--- config.mk ---
export PLATFORM = asap7
export DESIGN_NAME = alu_result_stage
export DESIGN_NICKNAME = d
export VERILOG_FILES = /design/src/rtl/alu_result_stage_pkg.sv /design/src/rtl/stage_timeout_counter.sv /design/src/rtl/alu_result_stage.sv
export SDC_FILE = /design/constraint.sdc
export NUM_CORES = 1
export LEC_CHECK = 0
export BUFFER_PORTS_ARGS = -buffer_cell BUFx4_ASAP7_75t_R
export CORE_MARGIN = 1.5
export CORE_UTILIZATION = 35
export CORNER = BC
export CTS_CLUSTER_SIZE = 8
export DETAILED_ROUTE_END_ITERATION = 8
export PLACE_DENSITY = 0.65
export SYNTH_ARGS = -nofsm -noshare
export SYNTH_HDL_FRONTEND = slang
export SYNTH_HIERARCHICAL = 1
export SYNTH_MINIMUM_KEEP_SIZE = 0
export SYNTH_SLANG_ARGS = --single-unit
--- constraint.sdc ---
# times in ps, capacitances in fF
create_clock -name clk -period 430 [get_ports clk]
set_input_delay 43 -clock clk [delete_from_list [all_inputs] [get_ports clk]]
set_output_delay 43 -clock clk [all_outputs]
set_load 10 [all_outputs]
--- src/rtl/alu_result_stage_pkg.sv ---
// Shared ALU definitions: default widths, wide-result opcodes and the result stage state encoding.
package alu_result_stage_pkg;

    localparam int unsigned DATA_W_DEF = 32;
    localparam int unsigned OP_W       = 5;

    localparam logic [OP_W-1:0] OP_MUL = 5'b01110;
    localparam logic [OP_W-1:0] OP_DIV = 5'b01111;

    typedef enum logic [1:0] {
        ST_IDLE    = 2'd0,
        ST_SEND_LO = 2'd1,
        ST_SEND_HI = 2'd2,
        ST_DONE    = 2'd3
    } stage_state_e;

endpackage

--- src/rtl/stage_timeout_counter.sv ---
// Bus wait counter: clears on load, counts stalled cycles and flags the terminal count.
module stage_timeout_counter #(
    parameter int unsigned TIMEOUT = 16
) (
    input  logic clk,
    input  logic rst_n,
    input  logic load,
    input  logic inc,
    output logic tc_c
);

    localparam int unsigned CNT_W = $clog2(TIMEOUT + 1);

    logic [CNT_W-1:0] count;

    always_ff @(posedge clk or negedge rst_n) begin
        if (!rst_n) begin
            count <= '0;
        end else if (load) begin
            count <= '0;
        end else if (inc && !tc_c) begin
            count <= count + CNT_W'(1);
        end
    end

    assign tc_c = (count == CNT_W'(TIMEOUT - 1));

endmodule

--- src/rtl/alu_result_stage.sv ---
// ALU result write-back stage: captures a result and drives it to the bus as one beat (Rz) or two beats (LO, HI).
module alu_result_stage
    import alu_result_stage_pkg::*;
#(
    parameter int unsigned     DATA_W  = DATA_W_DEF,
    parameter logic [OP_W-1:0] MUL_OP  = OP_MUL,
    parameter logic [OP_W-1:0] DIV_OP  = OP_DIV,
    parameter int unsigned     TIMEOUT = 16
) (
    input  logic                clk,
    input  logic                clear,
    input  logic                start,
    input  logic [OP_W-1:0]     opcode,
    input  logic [2*DATA_W-1:0] c_in,
    input  logic                abort,
    input  logic                bus_ready,
    output logic [DATA_W-1:0]   z_high,
    output logic [DATA_W-1:0]   z_low,
    output logic [DATA_W-1:0]   bus_out,
    output logic                bus_valid,
    output logic                rz_wr,
    output logic                lo_wr,
    output logic                hi_wr,
    output logic                busy,
    output logic                done,
    output logic                err
);

    stage_state_e      state;
    stage_state_e      state_next;
    logic [OP_W-1:0]   op_q;
    logic [OP_W-1:0]   op_next;
    logic [DATA_W-1:0] z_high_next;
    logic [DATA_W-1:0] z_low_next;
    logic [DATA_W-1:0] bus_out_next;
    logic              err_next;
    logic              in_send;
    logic              tc_c;
    logic              cnt_load;
    logic              cnt_inc;

    function automatic logic is_wide(input logic [OP_W-1:0] op);
        return (op == MUL_OP) || (op == DIV_OP);
    endfunction

    assign in_send  = (state == ST_SEND_LO) || (state == ST_SEND_HI);
    assign cnt_load = (state_next != state);
    assign cnt_inc  = in_send && !bus_ready;

    stage_timeout_counter #(
        .TIMEOUT (TIMEOUT)
    ) u_timeout (
        .clk   (clk),
        .rst_n (clear),
        .load  (cnt_load),
        .inc   (cnt_inc),
        .tc_c  (tc_c)
    );

    // Next state, capture and timeout decision; abort overrides everything.
    always_comb begin
        state_next  = state;
        op_next     = op_q;
        z_high_next = z_high;
        z_low_next  = z_low;
        err_next    = 1'b0;
        if (abort) begin
            state_next = ST_IDLE;
        end else begin
            case (state)
                ST_IDLE: begin
                    if (start) begin
                        z_high_next = c_in[2*DATA_W-1:DATA_W];
                        z_low_next  = c_in[DATA_W-1:0];
                        op_next     = opcode;
                        state_next  = ST_SEND_LO;
                    end
                end
                ST_SEND_LO: begin
                    if (bus_ready) begin
                        state_next = is_wide(op_q) ? ST_SEND_HI : ST_DONE;
                    end else if (tc_c) begin
                        state_next = ST_IDLE;
                        err_next   = 1'b1;
                    end
                end
                ST_SEND_HI: begin
                    if (bus_ready) begin
                        state_next = ST_DONE;
                    end else if (tc_c) begin
                        state_next = ST_IDLE;
                        err_next   = 1'b1;
                    end
                end
                default: state_next = ST_IDLE;
            endcase
        end
    end

    always_comb begin
        bus_out_next = '0;
        case (state_next)
            ST_SEND_LO: bus_out_next = z_low_next;
            ST_SEND_HI: bus_out_next = z_high_next;
            default:    bus_out_next = '0;
        endcase
    end

    // Outputs are registered from the next state so they line up with the state they describe.
    always_ff @(posedge clk or negedge clear) begin
        if (!clear) begin
            state     <= ST_IDLE;
            op_q      <= '0;
            z_high    <= '0;
            z_low     <= '0;
            bus_out   <= '0;
            bus_valid <= 1'b0;
            rz_wr     <= 1'b0;
            lo_wr     <= 1'b0;
            hi_wr     <= 1'b0;
            busy      <= 1'b0;
            done      <= 1'b0;
            err       <= 1'b0;
        end else begin
            state     <= state_next;
            op_q      <= op_next;
            z_high    <= z_high_next;
            z_low     <= z_low_next;
            bus_out   <= bus_out_next;
            bus_valid <= (state_next == ST_SEND_LO) || (state_next == ST_SEND_HI);
            rz_wr     <= (state_next == ST_SEND_LO) && !is_wide(op_next);
            lo_wr     <= (state_next == ST_SEND_LO) && is_wide(op_next);
            hi_wr     <= (state_next == ST_SEND_HI);
            busy      <= (state_next != ST_IDLE);
            done      <= (state_next == ST_DONE);
            err       <= err_next;
        end
    end

endmodule

# Word level (Yosys, flattened, before mapping)
# Cells that the tools add are included.
# W data, S select, Z words.
totals:
  regBits: 115
  input_bits: 74
  out_inout_bits: 103
  wordCells: 63
op_classes:
  add_sub_neg: 1
  n_eq_ne: 11
  n_mux: 23
  reduce_logical: 15
op_table:
  columns: ["cell", "n"]
  rows:
  - ["$mux W32", 6]
  - ["$pmux W32 S2", 1]
  - ["$eq A5 B4 Y1 const B", 5]
  - ["$mux W5", 5]
  - ["$mux W2", 5]
  - ["$eq A2 B2 Y1 const B", 3]
  - ["$pmux W2 S3", 1]
  - ["$add A5 B1 Y5 const B", 1]
  - ["$mux W1", 5]
  - ["$eq A2 B1 Y1 const B", 2]
  - ["$logic_and A1 B1 Y1", 4]
  - ["$logic_or A1 B1 Y1", 4]
  - ["$reduce_bool A2 Y1", 2]
  - ["$logic_not A1 Y1", 3]
  - ["$logic_not A2 Y1", 1]
  - ["$ne A2 B2 Y1", 1]
  - ["$reduce_or A2 Y1", 1]

# Longest topological paths before layout
depth:
  depth_word: 8
  depth_mapped: 11
  mapped_depth_nobuf: 10

# By module
# The synthesis kept the hierarchy.
by_module_without_submodules:
  columns: ["mod", "instances", "cells_each", "area_per_inst_um2", "seq_area_each_um2"]
  rows:
  - ["alu_result_stage", 1, 530, 76.108, 41.320]
  - ["stage_timeout_counter", 1, 31, 4.418, 1.895]

# Worst setup path after synthesis
# Ideal clock, no wire load.
synth_timing:
  kind: "register to register"
  from: "reg u_timeout.count[2]"
  to: "reg u_timeout.count[4]"
  setup_time_ps: 14.8
  t_arrival_ps: 230.5
  required_time_ps: 415.2
  setup_slack_ps: 184.7
  path_stages_with_launch: 11
  n_path_buf: 2
  period_less_slack_ps: 245.3
  path_cell_list: "DFFASRHQNx1 > OR5x1 > INVx1 > INVx1 > OA21x2 > OA21x2 > BUFx4f > BUFx2 > OA21x2 > INVx1 > OA211x2"
synth_via:
  elab_chain_cells: 7
  word_cells_on_any_way: 13
  cone_classes: "add/sub (1); eq/ne (2); mux (7); reduce/logical (3)"
synth_lines:
  columns: ["item", "line", "text"]
  rows:
  - ["start, declared", "stage_timeout_counter.sv:14", "logic [CNT_W-1:0] count;"]
  - ["start signal, assigned", "stage_timeout_counter.sv:22", "count <= count + CNT_W'(1);"]
  - ["$eq A5 B4 Y1 *", "stage_timeout_counter.sv:26", "assign tc_c = (count == CNT_W'(TIMEOUT - 1));"]
  - ["via tc_c", "alu_result_stage.sv:38", "logic tc_c;"]
  - ["$mux W2 *", "alu_result_stage.sv:82, alu_result_stage.sv:90", null]
  - ["$mux W2, on equally long branches", "alu_result_stage.sv:88, alu_result_stage.sv:80", null]
  - ["$pmux W2 S3 *", "alu_result_stage.sv:70", "case (state)"]
  - ["$mux W2 *", "alu_result_stage.sv:67", "if (abort) begin"]
  - ["$ne A2 B2 Y1 *", "alu_result_stage.sv:47", "assign cnt_load = (state_next != state);"]
  - ["via cnt_load", "alu_result_stage.sv:39", "logic cnt_load;"]
  - ["$mux W5 / $reduce_bool A2 Y1 (equally long branches)", null, null]
# The timed path passes the listed nets; every way through them passes the cells marked *. The select of a mux whose other input is x is not followed.
# A chain may end at the register's enable or synchronous reset.

# Final worst setup path
layout_timing:
  from: "reg u_timeout.count[0]"
  to: "reg bus_valid"
layout_via:
  elab_chain_cells: 7
  word_cells_on_any_way: 9
  cone_classes: "eq/ne (3); mux (5); reduce/logical (1)"
layout_lines:
  columns: ["item", "line", "text"]
  rows:
  - ["$eq A5 B4 Y1 *", "stage_timeout_counter.sv:26", null]
  - ["via tc_c", "alu_result_stage.sv:38", null]
  - ["$mux W2 *", "alu_result_stage.sv:82, alu_result_stage.sv:90", null]
  - ["$mux W2, on equally long branches", "alu_result_stage.sv:88, alu_result_stage.sv:80", null]
  - ["$pmux W2 S3 *", "alu_result_stage.sv:70", null]
  - ["$mux W2 *", "alu_result_stage.sv:67", null]
  - ["via state_next[0]", "alu_result_stage.sv:30", "stage_state_e state_next;"]
  - ["$eq A2 B1 Y1 / $eq A2 B2 Y1 (equally long branches)", "alu_result_stage.sv:130", "bus_valid <= (state_next == ST_SEND_LO) || (state_next == ST_SEND_HI);"]
  - ["$logic_or A1 B1 Y1 *", "alu_result_stage.sv:130", null]
  - ["end signal, assigned", "alu_result_stage.sv:130", null]
  - ["end, declared", "alu_result_stage.sv:20", "output logic bus_valid,"]
# The timed path passes the listed nets; every way through them passes the cells marked *.

==> results.md <==
- Largest net degree at the start of global routing: 115
- First-pass GRT wire length: 3.07 mm
- Layout Cells excl Fill: 947
- Rows: 55
- Yosys reg bits: 114
- Post-layout util: 48.2%
- Initial Util: 35.9%
- Placed cell count: 916
- M3 routed WL: 959 um
- Clk sink count: 114
- Final Hold Fails: 0
- Post-synthesis sequential area ratio: 53.7%
- Drt pass-1 iters: 4
- Gr usage total: 7.52%
- Layout Nets: 899
- CP Capture Type: flip-flop
- M4 wire length: 226 um
- Clock skew: 4.84 ps
- Post-synthesis async set-or-reset flop share: 100%
- Synth area leader: DFFASRHQNx1
- Placer Congestion: 0.530
- Primary FF master, synth: DFFASRHQNx1
- RSZ-0062 raised after global routing: no
- Syn avg cell area: 0.144 sq um
- Final WS setup: 96.7 ps
- Slew Viols, Final: 0
- DR vias: 6131
- Chip Width: 18.2 um
- Max Cap Viol: 0
- DR WL/cell: 2.16 um
- Routed WL: 2.05 mm
- Drt drc: 0
- Final Setup Violations: 0
- Wire length on M2: 747 um
- Clk pin slew, worst setup/hold paths: 11 ps
- Post-Syn Area: 80.5 sq um
- CTS buffer count: 17
- Minimum clock period: 333 ps
- Die height: 18.2 um
- Sum Neg Setup Slack: 0 ps
- Htree depth: 4
- Ant. Diodes: 0
- I/O Pins: 177
- Yosys warns: 33
- Top cells by area, synth: DFFASRHQNx1, OA21x2, OR4x1
- Final period util: 77.5%
- Core area: 225 sq um
- Hold crit path type: in -> reg
- Grt ovf: 0
- Drt via density: 6.47
- Pwr per Cell Area: 18500 mW/mm^2
- Worst Path Arrival: 380 ps
- Synthesis-to-layout area growth: 34.3%
- Worst-Margin Slew: 234 ps
- CTS Buffer Depth: 2
- Antenna viol nets, final: 0
- Kind of critical path: reg -> reg
- Leak: 56.0 nW
- DP HPWL: 1.35 mm
- CP Launch Type: flip-flop
- Max VDD drop: 4000 uV
- Die ar.: 330 sq um
- Worst slack, placed: 106 ps
- Vias in the first global route: 5598
- Synth cell types: 32
- Share of cells above drive strength 1: 40.5%
- CTS Hold Bufs: 0
- Worst EP required: 477 ps
- F_max: 3.00 GHz
- Root Driver: BUFx4
- Worst-Skew Late Latency: 62 ps
- Max_slew headroom: 26.7%
- Max Used Layer: M5
- Post-synth top area share: 53.7%
- Post-CTS setup buffers: 0
- DR iter-0 viols: 107
- CP Max Fanout: 36
- CTS tree: done
- Status: completed
- Synth Instances: 561
- PostCTS Resize Cnt: 0
- Port Buffers: 175
-- final timing paths --
path,startpoint,endpoint,slack (ps),cells after the start
setup / recovery,u_timeout/count[0],bus_valid,97,8
hold / removal,abort,err,9,3
setup reg to reg,u_timeout/count[0],bus_valid,97,8
hold reg to reg,u_timeout/count[3],u_timeout/count[3],48,1
max in group asynchronous,clear,z_low[30],353,1
min in group asynchronous,clear,bus_out[12],16,1
-- per-layer routing --
layer | GRT usage, % | vias up
M7 | 0 | -
M6 | 0 | 0
M5 | 2.65 | 0
M4 | 3.72 | 114
M3 | 14.7 | 367
M2 | 16.0 | 3367
M1 | - | 2283
-- critical path: stages (launching register included) --
cell and delay [ps]:
DFFASRHQNx1 60, OR5x1 37, INVx1 11, INVx1 11, OA21x2 18, OA21x2 54
NAND2x2 78, INVx2 16, XNOR2x2 24
-- where the power goes --
| group | internal, W | total [W] | switching [W] |
|---|---|---|---|
| sequential | 0.000509 | 0.000548 | 0.0000386 |
| clock | 0.000323 | 0.000496 | 0.000173 |
| combinational | 0.000345 | 0.000952 | 0.000606 |
-- state kept, by name, summed over array words and instances, names as in the netlist --
name             count
u_timeout/count      5
z_high              32
z_low               32
done                 1
err                  1
bus_out             32
op_q                 4
lo_wr                1
busy                 1
bus_valid            1
rz_wr                1
hi_wr                1
state                2
-- Yosys cell counts (3+ instances only) --
master	number
AND2x2	36
AND3x1	3
AND4x1	34
AO21x1	32
BUFx2	34
BUFx3	3
BUFx4f	4
BUFx6f	7
DFFASRHQNx1	114
INVx1	117
INVx2	3
OA211x2	4
OA21x2	72
OAI21x1	4
OR4x1	68
OR5x1	3
-- final cells by class --
type	count	area, sq um
Clock inverter	6	0.481
Tie cell	114	4.99
Clock buffer	25	4.90
Inverter	122	5.45
Multi-Input combinational cell	275	27.5
Tap cell	110	3.21
Sequential cell	114	43.2
Fill cell	1175	116
Timing Repair Buffer	181	18.4
-- placed cells by master, fill, tap and decap left out, types with 16 or more instances in the layout --
master	netlist	final
BUFx4	0	176
INVx1	117	117
DFFASRHQNx1	114	114
TIEHIx1	2	114
OA21x2	72	72
OR4x1	68	68
AND2x2	36	36
AND4x1	34	34
AO21x1	32	32
BUFx10	0	16
-- kinds of logic (layout without fill, tap and decap cells) --
kind of cell	count (synthesis)	count (layout)	share of synthesized area [%]
and+or+nand+nor	156	156	19.3
xor gates and xnor gates	2	2	0.398
DFF	114	114	53.7
buffers and inverters	170	334	12.0
other	2	114	0.109
AOI/OAI and AO/OA	117	117	14.5
-- metrics by stage --
stage | cell area, sq um | hold WS [ps] | total power (W)
2_1_floorplan | 85.4 | 26.1 | 0.00126
3_3_place_gp | 103 | 47.7 | 0.00151
3_5_place_dp | 103 | 48.3 | 0.00151
4_1_cts | 108 | 7.48 | 0.00201
5_1_grt | 108 | 6.15 | 0.00205
6_report | 108 | 8.88 | 0.00200
Note: power is estimated with default switching activity, not from simulation.
